$ cat config.mk
export PLATFORM = asap7
export DESIGN_NAME = instr_fetch_flat
export DESIGN_NICKNAME = d
export VERILOG_FILES = /design/src/rtl/instr_fetch_if.sv /design/src/rtl/instr_fetch.sv /design/src/flat_wrapper.sv
export SDC_FILE = /design/constraint.sdc
export NUM_CORES = 1
export LEC_CHECK = 0
export BUFFER_PORTS_ARGS = -buffer_cell BUFx2_ASAP7_75t_R
export CAP_MARGIN = 20
export CORE_MARGIN = 1
export CORE_UTILIZATION = 56
export CORNER = BC
export DETAILED_ROUTE_END_ITERATION = 8
export PLACE_DENSITY = 0.92
export SYNTH_ARGS = -nofsm -noshare
export SYNTH_HDL_FRONTEND = slang
export SYNTH_SLANG_ARGS = --single-unit
$ cat constraint.sdc
# times in ps, capacitances in fF
create_clock -name clk -period 217 [get_ports clk]
set_input_delay 10.85 -clock clk [delete_from_list [all_inputs] [get_ports clk]]
set_output_delay 10.85 -clock clk [all_outputs]
set_load 5 [all_outputs]
$ cat src/rtl/instr_fetch_if.sv
// Fetch-unit bus: decode-side control and output, plus the synchronous instruction ROM port.
// The master side is the fetch unit; the slave side is the surrounding pipeline/ROM.
interface instr_fetch_if #(
  parameter int PC_W    = 5,
  parameter int INSTR_W = 32
);
  logic               stall;
  logic               redirect;
  logic [PC_W-1:0]    redirect_pc;
  logic               imem_en;
  logic [PC_W-1:0]    imem_addr;
  logic [INSTR_W-1:0] imem_rdata;
  logic               out_valid;
  logic [INSTR_W-1:0] out_instr;
  logic [PC_W-1:0]    out_pc;

  modport master (
    input  stall, redirect, redirect_pc, imem_rdata,
    output imem_en, imem_addr, out_valid, out_instr, out_pc
  );

  modport slave (
    output stall, redirect, redirect_pc, imem_rdata,
    input  imem_en, imem_addr, out_valid, out_instr, out_pc
  );
endinterface

$ cat src/rtl/instr_fetch.sv
// Instruction-fetch front end: owns the fetch PC, reads a 1-cycle-latency ROM and
// buffers returned words in a 2-entry skid FIFO; redirects flush all wrong-path state.
module instr_fetch #(
  parameter int              PC_W      = 5,
  parameter int              INSTR_W   = 32,
  parameter logic [PC_W-1:0] RESET_PC  = '0,
  parameter int              BUF_DEPTH = 2
) (
  input  logic           clk,
  input  logic           reset_n,
  instr_fetch_if.master  bus
);

  localparam logic [2:0] CNT_MAX = 3'(BUF_DEPTH);

  logic [PC_W-1:0]    fetch_pc;
  logic [PC_W-1:0]    issue_pc;
  logic               inflight;
  logic [1:0]         count;
  logic               wr_ptr;
  logic               rd_ptr;
  logic [PC_W-1:0]    pc_buf    [2];
  logic [INSTR_W-1:0] instr_buf [2];

  logic               head_valid;
  logic               pop;
  logic               push;
  logic               issue;
  logic [2:0]         occupancy;

  // Occupancy counts the word already in flight, so an issued read always has a slot.
  always_comb begin
    head_valid = (count != 2'd0);
    pop        = head_valid & ~bus.stall & ~bus.redirect;
    push       = inflight & ~bus.redirect;
    occupancy  = {1'b0, count} + {2'b00, inflight} - {2'b00, pop};
    issue      = reset_n & ~bus.redirect & (occupancy < CNT_MAX);
  end

  always_comb begin
    bus.imem_en   = issue;
    bus.imem_addr = fetch_pc;
    bus.out_valid = head_valid;
    bus.out_instr = head_valid ? instr_buf[rd_ptr] : '0;
    bus.out_pc    = head_valid ? pc_buf[rd_ptr]    : '0;
  end

  always_ff @(posedge clk or negedge reset_n) begin
    if (!reset_n) begin
      fetch_pc <= RESET_PC;
      issue_pc <= RESET_PC;
      inflight <= 1'b0;
      count    <= 2'd0;
      wr_ptr   <= 1'b0;
      rd_ptr   <= 1'b0;
    end else if (bus.redirect) begin
      fetch_pc <= bus.redirect_pc;
      inflight <= 1'b0;
      count    <= 2'd0;
      wr_ptr   <= 1'b0;
      rd_ptr   <= 1'b0;
    end else begin
      inflight <= issue;
      if (issue) begin
        fetch_pc <= fetch_pc + 1'b1;
        issue_pc <= fetch_pc;
      end
      if (push) wr_ptr <= ~wr_ptr;
      if (pop)  rd_ptr <= ~rd_ptr;
      count <= count + {1'b0, push} - {1'b0, pop};
    end
  end

  // Payload storage needs no reset: count gates every read.
  always_ff @(posedge clk) begin
    if (push) begin
      pc_buf[wr_ptr]    <= issue_pc;
      instr_buf[wr_ptr] <= bus.imem_rdata;
    end
  end

  a_no_overflow: assert property (@(posedge clk) disable iff (!reset_n)
    !(push && !pop && count == 2'd2));

  a_occupancy: assert property (@(posedge clk) disable iff (!reset_n)
    ({1'b0, count} + {2'b00, inflight}) <= 3'd2);

endmodule

$ cat src/flat_wrapper.sv
// flat-port wrapper written by rule: the top's interface ports become plain ports
module instr_fetch_flat 
#(
  parameter int              PC_W      = 5,
  parameter int              INSTR_W   = 32,
  parameter logic [PC_W-1:0] RESET_PC  = '0,
  parameter int              BUF_DEPTH = 2
)
  (clk, reset_n, bus_stall, bus_redirect, bus_redirect_pc, bus_imem_rdata, bus_imem_en, bus_imem_addr, bus_out_valid, bus_out_instr, bus_out_pc);
  instr_fetch_if #(.PC_W(PC_W), .INSTR_W(INSTR_W)) bus_i ();
  input  logic clk;
  input  logic reset_n;
  input wire logic [$bits(bus_i.stall)-1:0] bus_stall;
  input wire logic [$bits(bus_i.redirect)-1:0] bus_redirect;
  input wire logic [$bits(bus_i.redirect_pc)-1:0] bus_redirect_pc;
  input wire logic [$bits(bus_i.imem_rdata)-1:0] bus_imem_rdata;
  output wire logic [$bits(bus_i.imem_en)-1:0] bus_imem_en;
  output wire logic [$bits(bus_i.imem_addr)-1:0] bus_imem_addr;
  output wire logic [$bits(bus_i.out_valid)-1:0] bus_out_valid;
  output wire logic [$bits(bus_i.out_instr)-1:0] bus_out_instr;
  output wire logic [$bits(bus_i.out_pc)-1:0] bus_out_pc;
  assign bus_i.stall = bus_stall;
  assign bus_i.redirect = bus_redirect;
  assign bus_i.redirect_pc = bus_redirect_pc;
  assign bus_i.imem_rdata = bus_imem_rdata;
  assign bus_imem_en = bus_i.imem_en;
  assign bus_imem_addr = bus_i.imem_addr;
  assign bus_out_valid = bus_i.out_valid;
  assign bus_out_instr = bus_i.out_instr;
  assign bus_out_pc = bus_i.out_pc;
  instr_fetch #(.PC_W(PC_W), .INSTR_W(INSTR_W), .RESET_PC(RESET_PC), .BUF_DEPTH(BUF_DEPTH)) u_core (.clk(clk), .reset_n(reset_n), .bus(bus_i));
endmodule
=== After elaboration in Yosys (flattened, before gate mapping) ===
Memory sizes are Yosys's and may differ from the RTL's.
Index checks and enable logic that the tools add are counted.

* Add/subtract/negate cells: 5
* Multiply operators: 0
* Div/mod/pow operators: 0
* $lt $le $gt $ge: 1
* Equality and inequality tests: 0
* Shift operators: 0
* Muxes and demuxes: 12
* Bitwise operators: 9
* Reduce and logical (&&, ||, !) cells: 5

{| class="wikitable"
|+ Operators with widths
! operator !! number
|-
| 2-to-1 mux 32 bit || 1
|-
| 2-to-1 mux 5 bit || 3
|-
| nonzero test 2 bit || 4
|-
| 2-to-1 mux 1 bit || 7
|-
| adder 5 x 1 -> 5 bit (second input constant) || 1
|-
| bitwise AND 1 bit || 5
|-
| NOT 1 bit || 4
|-
| adder 2 x 1 -> 3 bit || 1
|-
| less-than comparator 3 x 2 -> 1 bit (second input constant) || 1
|-
| subtractor 3 x 1 -> 3 bit || 1
|-
| adder 2 x 1 -> 2 bit || 1
|-
| 2-to-1 mux 2 bit || 1
|-
| AND reduction 2 bit || 1
|-
| subtractor 2 x 1 -> 2 bit || 1
|}

* Register bits after elaboration: 15
* Latch bits: 0
* Bits in writable memories: 74
* Bits in read-only memories: 0
* Input port bits: 41
* Output and inout bits: 44
* Logic and storage cells: 40
* Memories kept: 2

{| class="wikitable"
|+ Memories
! name !! words !! width !! rd ports !! clocked after Yosys merged registers in !! wr ports !! line !! source
|-
| u_core.instr_buf || 2 || 32 || 1 || 0 || 1 || instr_fetch.sv:23 || <nowiki>logic [INSTR_W-1:0] instr_buf [2];</nowiki>
|-
| u_core.pc_buf || 2 || 5 || 1 || 0 || 1 || instr_fetch.sv:22 || <nowiki>logic [PC_W-1:0] pc_buf [2];</nowiki>
|}

=== Longest topological paths before layout ===
Gate-level depths: netlist of run 1.

* Depth after elaboration: 8
* Depth in mapped cells: 9
* Gate-level depth less buffers: 7

=== Worst setup path before layout of run 1 ===
Ideal clock, no wire load.

* Kind: reg-to-reg
* Start: reg u_core.count[0]
* End: reg u_core.fetch_pc[1] (netlist: u_core.bus.imem_addr[1])
* Library setup time: 14.7 ps
* Arrival time: 172.1 ps
* Data required time: 202.3 ps
* Path slack: 30.2 ps
* Cell stages (with the launch flop): 9
* Buffers on the path: 2
* Period minus slack after synthesis: 186.8 ps
* Path through: DFFASRHQNx1 OA21x2 AOI21x1 OR3x1 BUFx6f INVx8 BUFx12f AO21x1 AO21x2

* Cells in the longest elaborated chain, start to end: 7
* Elaborated cells on any way between the ends: 8
* Those cells by class: 2 x add/sub; 1 x order compare; 3 x bitwise; 2 x reduce/logical

{| class="wikitable"
|+ Ends and longest elaborated chain
! element !! line !! source
|-
| start, declared || instr_fetch.sv:19 || <nowiki>logic [1:0] count;</nowiki>
|-
| start signal, assigned || instr_fetch.sv:70 || <nowiki>count <= count + {1'b0, push} - {1'b0, pop};</nowiki>
|-
| nonzero test 2 bit || instr_fetch.sv:33 || <nowiki>head_valid = (count != 2'd0);</nowiki>
|-
| bitwise AND 1 bit (2 in series) || instr_fetch.sv:34 || <nowiki>pop = head_valid & ~bus.stall & ~bus.redirect;</nowiki>
|-
| subtractor 3 x 1 -> 3 bit (*) || instr_fetch.sv:36 || <nowiki>occupancy = {1'b0, count} + {2'b00, inflight} - {2'b00, pop};</nowiki>
|-
| less-than comparator 3 x 2 -> 1 bit (*) || instr_fetch.sv:37 || <nowiki>issue = reset_n & ~bus.redirect & (occupancy < CNT_MAX);</nowiki>
|-
| bitwise AND 1 bit (*) || instr_fetch.sv:37 ||
|-
| net bus_imem_en || flat_wrapper.sv:17 || <nowiki>output wire logic [$bits(bus_i.imem_en)-1:0] bus_imem_en;</nowiki>
|-
| nonzero test 2 bit (no line) (*) || n/a ||
|-
| end signal, assigned || instr_fetch.sv:57 || <nowiki>fetch_pc <= bus.redirect_pc;</nowiki>
|-
| end signal, assigned || instr_fetch.sv:65 || <nowiki>fetch_pc <= fetch_pc + 1'b1;</nowiki>
|-
| end, declared || instr_fetch.sv:16 || <nowiki>logic [PC_W-1:0] fetch_pc;</nowiki>
|}

The timed path passes the listed nets; every way through them passes the cells marked *.
A chain may end at the register's enable or synchronous reset.

=== Worst setup path in the final report of run 1 ===
* Start: reg u_core.rd_ptr
* End: out bus_out_pc[2]

* Cells in the longest elaborated chain, start to end: 2

{| class="wikitable"
|+ Ends and longest elaborated chain
! element !! line !! source
|-
| start, declared || instr_fetch.sv:21 || <nowiki>logic rd_ptr;</nowiki>
|-
| start signal, assigned || instr_fetch.sv:69 || <nowiki>if (pop) rd_ptr <= ~rd_ptr;</nowiki>
|-
| memory read (2 x 5 bit) || n/a ||
|-
| 2-to-1 mux 5 bit || instr_fetch.sv:45 || <nowiki>bus.out_pc = head_valid ? pc_buf[rd_ptr] : '0;</nowiki>
|-
| end, declared || flat_wrapper.sv:21 || <nowiki>output wire logic [$bits(bus_i.out_pc)-1:0] bus_out_pc;</nowiki>
|}

Every way passes these cells.

==> flow_summary.json, run 1 <==
{
  "antenna_cells": 0,
  "cts-root-buf": "BUFx2",
  "portBuffers": 84,
  "synthTopCellsByCount": "DFFHQNx1, AO21x1, INVx1",
  "slowest_delay_ps": 47,
  "top_level_ports": 85,
  "hp-class": "primary input to flop",
  "wirelength_um": 1260,
  "cts_tree": "built",
  "fin_crit_sh": 1.02,
  "syn_area_per_cell_um2": 0.131,
  "critPathBufInv": 2,
  "relSlewSlack": 0.724,
  "pwr-share-seq": 0.494,
  "clk_latency_ps": 49,
  "core-area_um2": 101,
  "p_leak_nw": 48.4,
  "drt_iter0_drc": 144,
  "grt_use_total": 0.102,
  "cp-start-kind": "flop",
  "grt_pass1_wl_um": 2010,
  "r2r_start": "u_core.count[0]$_DFF_PN0_",
  "cts_buffers": 9,
  "critical_path_class": "flop to primary output",
  "row_count": 37,
  "worst_pin_slew_ps": 88.3,
  "hold_violations": 0,
  "final.setup.worst_slack_ps": -3.29,
  "worstPathArrival_ps": 209,
  "post-route-util": 0.779,
  "clk_path_buf_depth": 2,
  "via_per_inst": 6.27,
  "maxSlewViolCount": 0,
  "ir_drop_mv": 8.16,
  "grt_pass1_vias": 4619,
  "rsz0062_at_grt": "true",
  "h-tree-depth": 3,
  "yosysSeqAreaShare": 0.466,
  "ys_ff_latch": 89,
  "routedLengthm2_um": 428,
  "hp-start": "bus_redirect",
  "die_x_um": 12.2,
  "synth_area_leader_cell": "DFFHQNx1",
  "grt_max_degree": 41,
  "clkSinkCount": 89,
  "synth-async-reset-ratio": 0.169,
  "cp_cell_sequence": "BUFx5 > NAND2x1 > OA211x2 > BUFx3",
  "die-area_um2": 149,
  "finalClockSkew_ps": 4.60,
  "cp_max_fo": 38,
  "power_density_nw_per_um2": 24100,
  "ys_warn_count": 1,
  "max_freq_ghz": 4.54,
  "hpwlAfterDp_um": 713,
  "gp_congestion": 0.508,
  "pwr-share-comb": 0.336,
  "fin_area_um2": 79.0,
  "grt.overflow.total": 0,
  "die_h_um": 12.2,
  "period_minus_slack_ps": 220,
  "route.vias.total": 4800,
  "yosysUniqueCellTypes": 27,
  "nNetsFinal": 728,
  "post-synth-top-area-fraction": 0.368,
  "syn_inst": 448,
  "synthTopCellsByArea": "DFFHQNx1, AO21x1, DFFASRHQNx1, OA211x2, AND2x2",
  "start_util": 0.577,
  "path_delay_family": "flip-flops",
  "violations": "negative setup slack",
  "path_clk_slew_ps": 33,
  "remaining_drc_errors": 0,
  "wl_per_cell_um": 1.65,
  "yosysMostFrequentCell": "DFFHQNx1",
  "switchingPower_w": 0.000577,
  "worstSetupEndpointType": "primary output",
  "drive_gt1_frac": 0.536,
  "drt-pass1-iter-count": 4,
  "synth-main-ff-cell": "DFFHQNx1",
  "area_growth_pct": 34.8,
  "critical-path-slowest-cell": "DFFASRHQNx1",
  "placed_cells": 596,
  "cap_violations": 0,
  "crit_start": "u_core.rd_ptr$_DFFE_PN0P_",
  "switching_share": 0.304,
  "fin_cells": 766,
  "wl_m4_um": 112,
  "netlist_area_um2": 58.6,
  "power.internal_w": 0.00132,
  "clkPwrFrac": 0.170,
  "antenna_left": 0,
  "wl_m3_um": 676,
  "crit_required_ps": 206,
  "outcome": "finished, violations left",
  "setup_viol": 2,
  "placed_cell_area_um2": 65.6
}
[area by class of cell]
type | count | area [µm²]
clock inverter | 3 | 0.277
tie | 15 | 0.656
sequential | 89 | 27.3
multi-input combinational | 274 | 26.1
clock buffer | 13 | 1.08
fill | 430 | 22.5
inverter | 51 | 2.39
tap | 74 | 2.16
timing repair buffer | 247 | 19.0
[flip-flops by register name, indices dropped and copies added, names as in the netlist]
register and cells:
u_core.inflight 1, u_core.count 2, u_core.bus.imem_addr 5, u_core.wr_ptr 1, u_core.pc_buf 10, u_core.instr_buf 64
u_core.issue_pc 5, u_core.rd_ptr 1
[power groups by stage]
stage | sequential (W) | clock [W] | combinational, W
after global routing | 0.000948 | 0.000339 | 0.000666
after detailed placement | 0.000961 | 0 | 0.000509
after global placement | 0.000958 | 0 | 0.000499
after floorplan | 0.000949 | 0 | 0.000446
after CTS | 0.000938 | 0.000321 | 0.000606
final | 0.000939 | 0.000323 | 0.000638
[cell families after synthesis]
logic type / synth area share
other: 0.000747
AND/OR/NAND/NOR: 0.200
XOR/XNOR: 0.00822
flip-flops: 0.466
buffers and inverters: 0.0879
AO/OA/AOI/OAI: 0.237
[cells in the final DEF (no fill, tap or decap), types with 10 or more instances in the layout]
master,n
AND2x2,45
NOR2x1,31
DFFASRHQNx1,15
BUFx3,43
AO21x1,67
DFFHQNx1,74
OA211x2,38
AOI21x1,12
BUFx2,209
TIEHIx1,15
INVx1,48
NAND2x1,45
OA21x2,10
[final timing paths]
path / slack, ps / to / cells after the start
setup / recovery: -3 / bus_out_pc[2] / 4
min in group asynchronous: 14 / u_core.bus.imem_addr[2]$_DFFE_PN0P_ / 5
hold reg to reg: 38 / u_core.pc_buf[0][1]$_DFFE_PP_ / 1
max in group asynchronous: 186 / u_core.wr_ptr$_DFFE_PN0P_ / 5
hold / removal: 6 / u_core.count[1]$_DFF_PN0_ / 4
setup reg to reg: 8 / u_core.bus.imem_addr[3]$_DFFE_PN0P_ / 8
[layer usage]
layer	share of wire	up-vias	global-route usage
M6	0	0	0
M2	0.34	2555	0.209
M1	-	1922	-
M5	0.034	0	0.0348
M3	0.54	266	0.224
M7	0	-	0
M4	0.089	57	0.0265
[worst register-to-register path: cells and delay by family (launching register included)]
| family | cells | stage delay, ps |
|---|---|---|
| compound gates | 4 | 64 |
| buf+inv | 3 | 38 |
| simple gates | 1 | 35 |
| flops | 1 | 61 |
[metrics by stage]
stage               power, W  hold WS [ps]  worst slack [ps]  TNS (ps)
global placement     0.00146          17.3              32.9         0
floorplan            0.00140         -6.05              30.2         0
CTS                  0.00186         -26.1             0.191         0
finish               0.00190          6.05             -3.29     -5.96
global route         0.00195          4.41             -4.00     -11.8
detailed placement   0.00147          18.2              29.7         0
[timing repair]
action | CTS | global route
endpoints found under the setup margin | 38 | 38
hold buffers | 124 | 23
resized for setup | 7 | 38
hold endpoints to repair | 89 | 17
pin swaps | 2 | 3
setup buffers | 0 | 7
(Power assumes the default switching activity.)
==> inputs of run 2 (changes only) <==
Settings changed: CTS_BUF_LIST set to BUFx4_ASAP7_75t_R BUFx8_ASAP7_75t_R BUFx16f_ASAP7_75t_R.
==> run 2 against run 1 <==
Net effect: the run still ends with negative setup slack unresolved; final cell count shrank 0.78%; final area fell by 0.63%; sequential share of layout area grew 0.22 points; flip-flop and latch count is the same; largest power group unchanged.
==> flow_summary.json, run 2 (synthesized netlist as in run 1, its figures left out) <==
{
  "h-tree-depth": 3,
  "antenna_cells": 0,
  "wl_m4_um": 119,
  "path_clk_slew_ps": 21,
  "portBuffers": 84,
  "pwr-share-comb": 0.318,
  "rsz0062_at_grt": "true",
  "hold_violations": 0,
  "antenna_left": 0,
  "wl_m3_um": 652,
  "multiInputGateArea_um2": 26.1,
  "die_x_um": 12.2,
  "wirelength_um": 1240,
  "power.internal_w": 0.00139,
  "switching_share": 0.292,
  "switchingPower_w": 0.000574,
  "final_common_cell": "BUFx2",
  "remaining_drc_errors": 0,
  "route.vias.total": 4775,
  "wl_per_cell_um": 1.64,
  "finalClockSkew_ps": 2.66,
  "row_count": 37,
  "top_register": "u_core.instr_buf",
  "cp_max_fo": 38,
  "final_cell_mix": "BUFx2, DFFHQNx1, AO21x1",
  "slowest_delay_ps": 44,
  "nNetsFinal": 722,
  "hpwlAfterDp_um": 713,
  "clk_latency_ps": 47,
  "final.setup.worst_slack_ps": -6.53,
  "largest_reg_flops": 64,
  "top_regs": "u_core.instr_buf: 64 flops, u_core.pc_buf: 10 flops",
  "maxSlewViolCount": 0,
  "period_minus_slack_ps": 224,
  "core-area_um2": 101,
  "grt_use_total": 0.100,
  "max_freq_ghz": 4.47,
  "cp-start-kind": "flop",
  "p_leak_nw": 47.5,
  "die-area_um2": 149,
  "area_growth_pct": 34.0,
  "cp_cell_sequence": "BUFx4 > NAND2x1 > OA211x2 > BUFx2",
  "fin_area_um2": 78.5,
  "grt_pass1_vias": 4581,
  "critical-path-slowest-cell": "DFFASRHQNx1",
  "hp-class": "primary input to async pin",
  "grt_pass1_wl_um": 1990,
  "worstPathArrival_ps": 213,
  "violations": "negative setup slack",
  "via_per_inst": 6.28,
  "clkPwrFrac": 0.203,
  "cts_buffers": 9,
  "clkSinkCount": 89,
  "start_util": 0.577,
  "placed_cell_area_um2": 65.6,
  "clk_path_buf_depth": 2,
  "drt_iter0_drc": 134,
  "routedLengthm2_um": 419,
  "worst_pin_slew_ps": 90.9,
  "power_density_nw_per_um2": 25000,
  "top_level_ports": 85,
  "relSlewSlack": 0.716,
  "outcome": "finished, violations left",
  "nFillCells": 421,
  "grt.overflow.total": 0,
  "hold_ws_ps": 6.11,
  "drt-pass1-iter-count": 4,
  "cts_tree": "built",
  "fin_crit_sh": 1.03,
  "path_delay_family": "buffers and inverters",
  "pwr-share-seq": 0.479,
  "crit_required_ps": 206,
  "seq_area_um2": 27.3,
  "drive_gt1_frac": 0.532,
  "die_h_um": 12.2,
  "critical_path_class": "flop to primary output",
  "ir_drop_mv": 9.87,
  "cts-root-buf": "BUFx4",
  "worstSetupEndpointType": "primary output",
  "post-route-util": 0.774,
  "critPathBufInv": 2,
  "gp_congestion": 0.508,
  "setup_viol": 7,
  "cap_violations": 0,
  "grt_max_degree": 41
}
-- run 2: cell type report --
| class | count | area share |
|---|---|---|
| Clock inverter | 3 | 0.00353 |
| Tie cell | 15 | 0.00836 |
| Sequential cell | 89 | 0.347 |
| Timing Repair Buffer | 241 | 0.230 |
| Clock buffer | 13 | 0.0197 |
| Inverter | 51 | 0.0305 |
| Tap cell | 74 | 0.0275 |
| Multi-Input combinational cell | 274 | 0.333 |
-- run 2: power by group through the flow --
| stage | combinational [W] | sequential, W | clock, W |
|---|---|---|---|
| 2_1_floorplan | 0.000446 | 0.000949 | 0 |
| 3_3_place_gp | 0.000499 | 0.000958 | 0 |
| 3_5_place_dp | 0.000509 | 0.000961 | 0 |
| 4_1_cts | 0.000601 | 0.000939 | 0.000396 |
| 5_1_grt | 0.000652 | 0.000947 | 0.000414 |
| 6_report | 0.000624 | 0.000940 | 0.000397 |
-- run 2: stage by stage --
| step | power (W) | std cells | setup TNS, ps | setup slack (ps) |
|---|---|---|---|---|
| after floorplan | 0.00140 | 462 | 0 | 30.2 |
| after global placement | 0.00146 | 596 | 0 | 32.9 |
| after detailed placement | 0.00147 | 596 | 0 | 29.7 |
| after CTS | 0.00194 | 735 | -1.63 | -1.63 |
| after global routing | 0.00201 | 760 | -69.9 | -10.2 |
| final | 0.00196 | 760 | -28.2 | -6.53 |
-- run 2: worst min-delay path: stages --
cell and delay, ps:
BUFx2 10, BUFx2 12, BUFx2 15, BUFx2 29
-- run 2: path summary, 6_finish.rpt --
path	cells after the start	startpoint	end	slack, ps
max	4	u_core.rd_ptr$_DFFE_PN0P_	bus_out_pc[0]	-7
min	4	reset_n	u_core.issue_pc[3]$_DFFE_PN0P_	6
max reg2reg	8	u_core.count[0]$_DFF_PN0_	u_core.bus.imem_addr[1]$_DFFE_PN0P_	11
min reg2reg	1	u_core.pc_buf[0][1]$_DFFE_PP_	u_core.pc_buf[0][1]$_DFFE_PP_	37
max in group asynchronous	4	reset_n	u_core.wr_ptr$_DFFE_PN0P_	196
min in group clk	4	bus_redirect	u_core.count[1]$_DFF_PN0_	9
-- run 2: per-layer routing --
metal / vias up / part of all wire / global-route usage
M4: 68 / 0.096 / 0.0273
M1: 1910 / - / -
M7: - / 0 / 0
M5: 0 / 0.042 / 0.0365
M3: 284 / 0.52 / 0.214
M6: 0 / 0 / 0
M2: 2513 / 0.34 / 0.210
-- run 2: repair_timing --
action	4_1_cts	5_1_grt
endpoints found under the setup margin	38	38
setup buffers	0	4
hold buffers	123	21
pin swaps	0	2
endpoints found under the hold margin	87	14
resized for setup	2	8
==> inputs of run 3 (changes only) <==
Clock period 217 ps to 240 ps, I/O delays scaled along.
==> run 3 against run 2 <==
Net effect: combinational power is 17% lower; clock skew increased by 0.17 ps; via count decreased by 4.8%; worst setup slack gained 16 ps; largest power group unchanged; final cell count shrank 5.5%; sequential power shrank 9.7%; wire length fell by 4.2%; the run now ends clean; largest cell class unchanged; core utilization shrank 3.1 points; critical path depth increased by 1; critical endpoint is now bus_imem_en.
==> flow_summary.json, run 3 (synthesized netlist as in run 1, its figures left out) <==
{
  "rrSetupSlack_ps": 38,
  "grt_pass1_vias": 4530,
  "p_leak_nw": 45.6,
  "crit_required_ps": 228,
  "max_freq_ghz": 4.33,
  "drt_iter0_drc": 66,
  "cp-start-kind": "flop",
  "grt_max_degree": 43,
  "route.vias.total": 4548,
  "finalClockSkew_ps": 2.84,
  "cap_violations": 0,
  "crit_start": "u_core.count[0]$_DFF_PN0_",
  "top_regs": "u_core.instr_buf: 64 flops, u_core.pc_buf: 10 flops",
  "grt_pass1_wl_um": 1960,
  "clkSinkCount": 89,
  "period_minus_slack_ps": 231,
  "wl_m4_um": 108,
  "portBuffers": 84,
  "final_common_cell": "BUFx2",
  "hpwlAfterDp_um": 753,
  "reg2reg_depth": 7,
  "outcome": "completed",
  "gp_congestion": 0.507,
  "clk_path_buf_depth": 2,
  "worst_pin_slew_ps": 95.9,
  "die-area_um2": 149,
  "via_per_inst": 6.33,
  "hold_violations": 0,
  "drt-pass1-iter-count": 4,
  "cts_buffers": 9,
  "top_level_ports": 85,
  "final_cell_mix": "BUFx2, DFFHQNx1, AO21x1",
  "antenna_cells": 0,
  "wirelength_um": 1190,
  "die_h_um": 12.2,
  "worstSetupEndpointType": "primary output",
  "die_x_um": 12.2,
  "critical_path_class": "flop to primary output",
  "routedLengthm2_um": 399,
  "tns_ps": 0,
  "cts_tree": "built",
  "worstPathArrival_ps": 219,
  "cp_max_fo": 16,
  "start_util": 0.577,
  "wl_m3_um": 633,
  "h-tree-depth": 3,
  "relSlewSlack": 0.700,
  "wl_per_cell_um": 1.66,
  "slowest_delay_ps": 58,
  "nFillCells": 469,
  "path_clk_slew_ps": 19,
  "placed_cell_area_um2": 65.7,
  "ir_drop_mv": 8.50,
  "rsz0062_at_grt": "false",
  "remaining_drc_errors": 0,
  "area_growth_pct": 28.6,
  "largest_reg_flops": 64,
  "setup_viol": 0,
  "drive_gt1_frac": 0.502,
  "antenna_left": 0,
  "critical-path-slowest-cell": "DFFASRHQNx1",
  "hp-class": "primary input to flop",
  "top_register": "u_core.instr_buf",
  "maxSlewViolCount": 0,
  "cp_cell_sequence": "OA21x2 > AOI21x1 > OR3x2 > INVx8 > BUFx2",
  "r2r_start": "u_core.count[0]$_DFF_PN0_",
  "cts-root-buf": "BUFx4",
  "grt_use_total": 0.0984,
  "grt.overflow.total": 0,
  "crit_end": "bus_imem_en",
  "row_count": 37,
  "fin_area_um2": 75.3,
  "power_density_nw_per_um2": 23000,
  "r2r_end": "u_core.bus.imem_addr[1]$_DFFE_PN0P_",
  "fin_crit_sh": 0.961,
  "nNetsFinal": 680,
  "clk_latency_ps": 48,
  "core-area_um2": 101,
  "post-route-util": 0.743
}
-- run 3: how the worst min path moves through the flow --
| stage | start | slack (ps) | to | depth (start not counted) |
|---|---|---|---|---|
| global route | bus_imem_rdata[2] | 0.06 | u_core.instr_buf[0][2]$_DFFE_PP_ | 4 |
| finish | bus_imem_rdata[4] | 1 | u_core.instr_buf[0][4]$_DFFE_PP_ | 4 |
| CTS | bus_redirect_pc[2] | 0.03 | u_core.bus.imem_addr[2]$_DFFE_PN0P_ | 4 |
| detailed placement | reset_n | 19 | u_core.bus.imem_addr[3]$_DFFE_PN0P_ | 1 |
| global placement | reset_n | 19 | u_core.bus.imem_addr[4]$_DFFE_PN0P_ | 1 |
| floorplan | reset_n | -5 | u_core.bus.imem_addr[0]$_DFFE_PN0P_ | 0 |
-- run 3: timing repair --
| item | 4_1_cts | 5_1_grt |
|---|---|---|
| hold buffers | 90 | 15 |
| setup buffers | 0 | 1 |
| resized for setup | 1 | 0 |
| hold endpoints to repair | 86 | 22 |
| setup endpoints to repair | 1 | 1 |
-- run 3: metrics by stage --
step                total power, W  hold WS (ps)  cells  worst slack, ps
global placement           0.00132          18.7    596             38.0
floorplan                  0.00126         -4.90    462             53.2
detailed placement         0.00133          19.4    596             34.3
CTS                        0.00172        0.0267    702             8.39
global route               0.00178        0.0582    718             1.55
finish                     0.00173          1.38    718             9.29
-- run 3: power breakdown --
| part | total [W] | switching, W | internal (W) |
|---|---|---|---|
| sequential | 0.000849 | 0.0000847 | 0.000764 |
| clock | 0.000367 | 0.000194 | 0.000173 |
| combinational | 0.000516 | 0.000226 | 0.000290 |
| total | 0.00173 | 0.000505 | 0.00123 |
-- run 3: layout make-up --
type,count,area (µm²),share of cell area
Sequential cell,89,27.3,0.362
Clock buffer,13,1.62,0.0215
Multi-Input combinational cell,274,26.1,0.347
Tap cell,74,2.16,0.0287
Tie cell,15,0.656,0.00871
Clock inverter,3,0.248,0.00329
Inverter,51,2.39,0.0318
Timing Repair Buffer,199,14.8,0.197
-- run 3: metal layers --
layer	vias up	track usage	share of wire
M7	-	0	0
M6	0	0	0
M5	0	0.0370	0.042
M4	57	0.0302	0.091
M3	242	0.214	0.53
M2	2423	0.197	0.33
M1	1826	-	-
-- run 3: worst max-delay path, delay by kind of cell, from the launching register on --
kind                   cells  cell delay, ps
AO/OA/AOI/OAI              2              33
buffers and inverters      2              36
flip-flops                 1              58
AND/OR/NAND/NOR            1              41
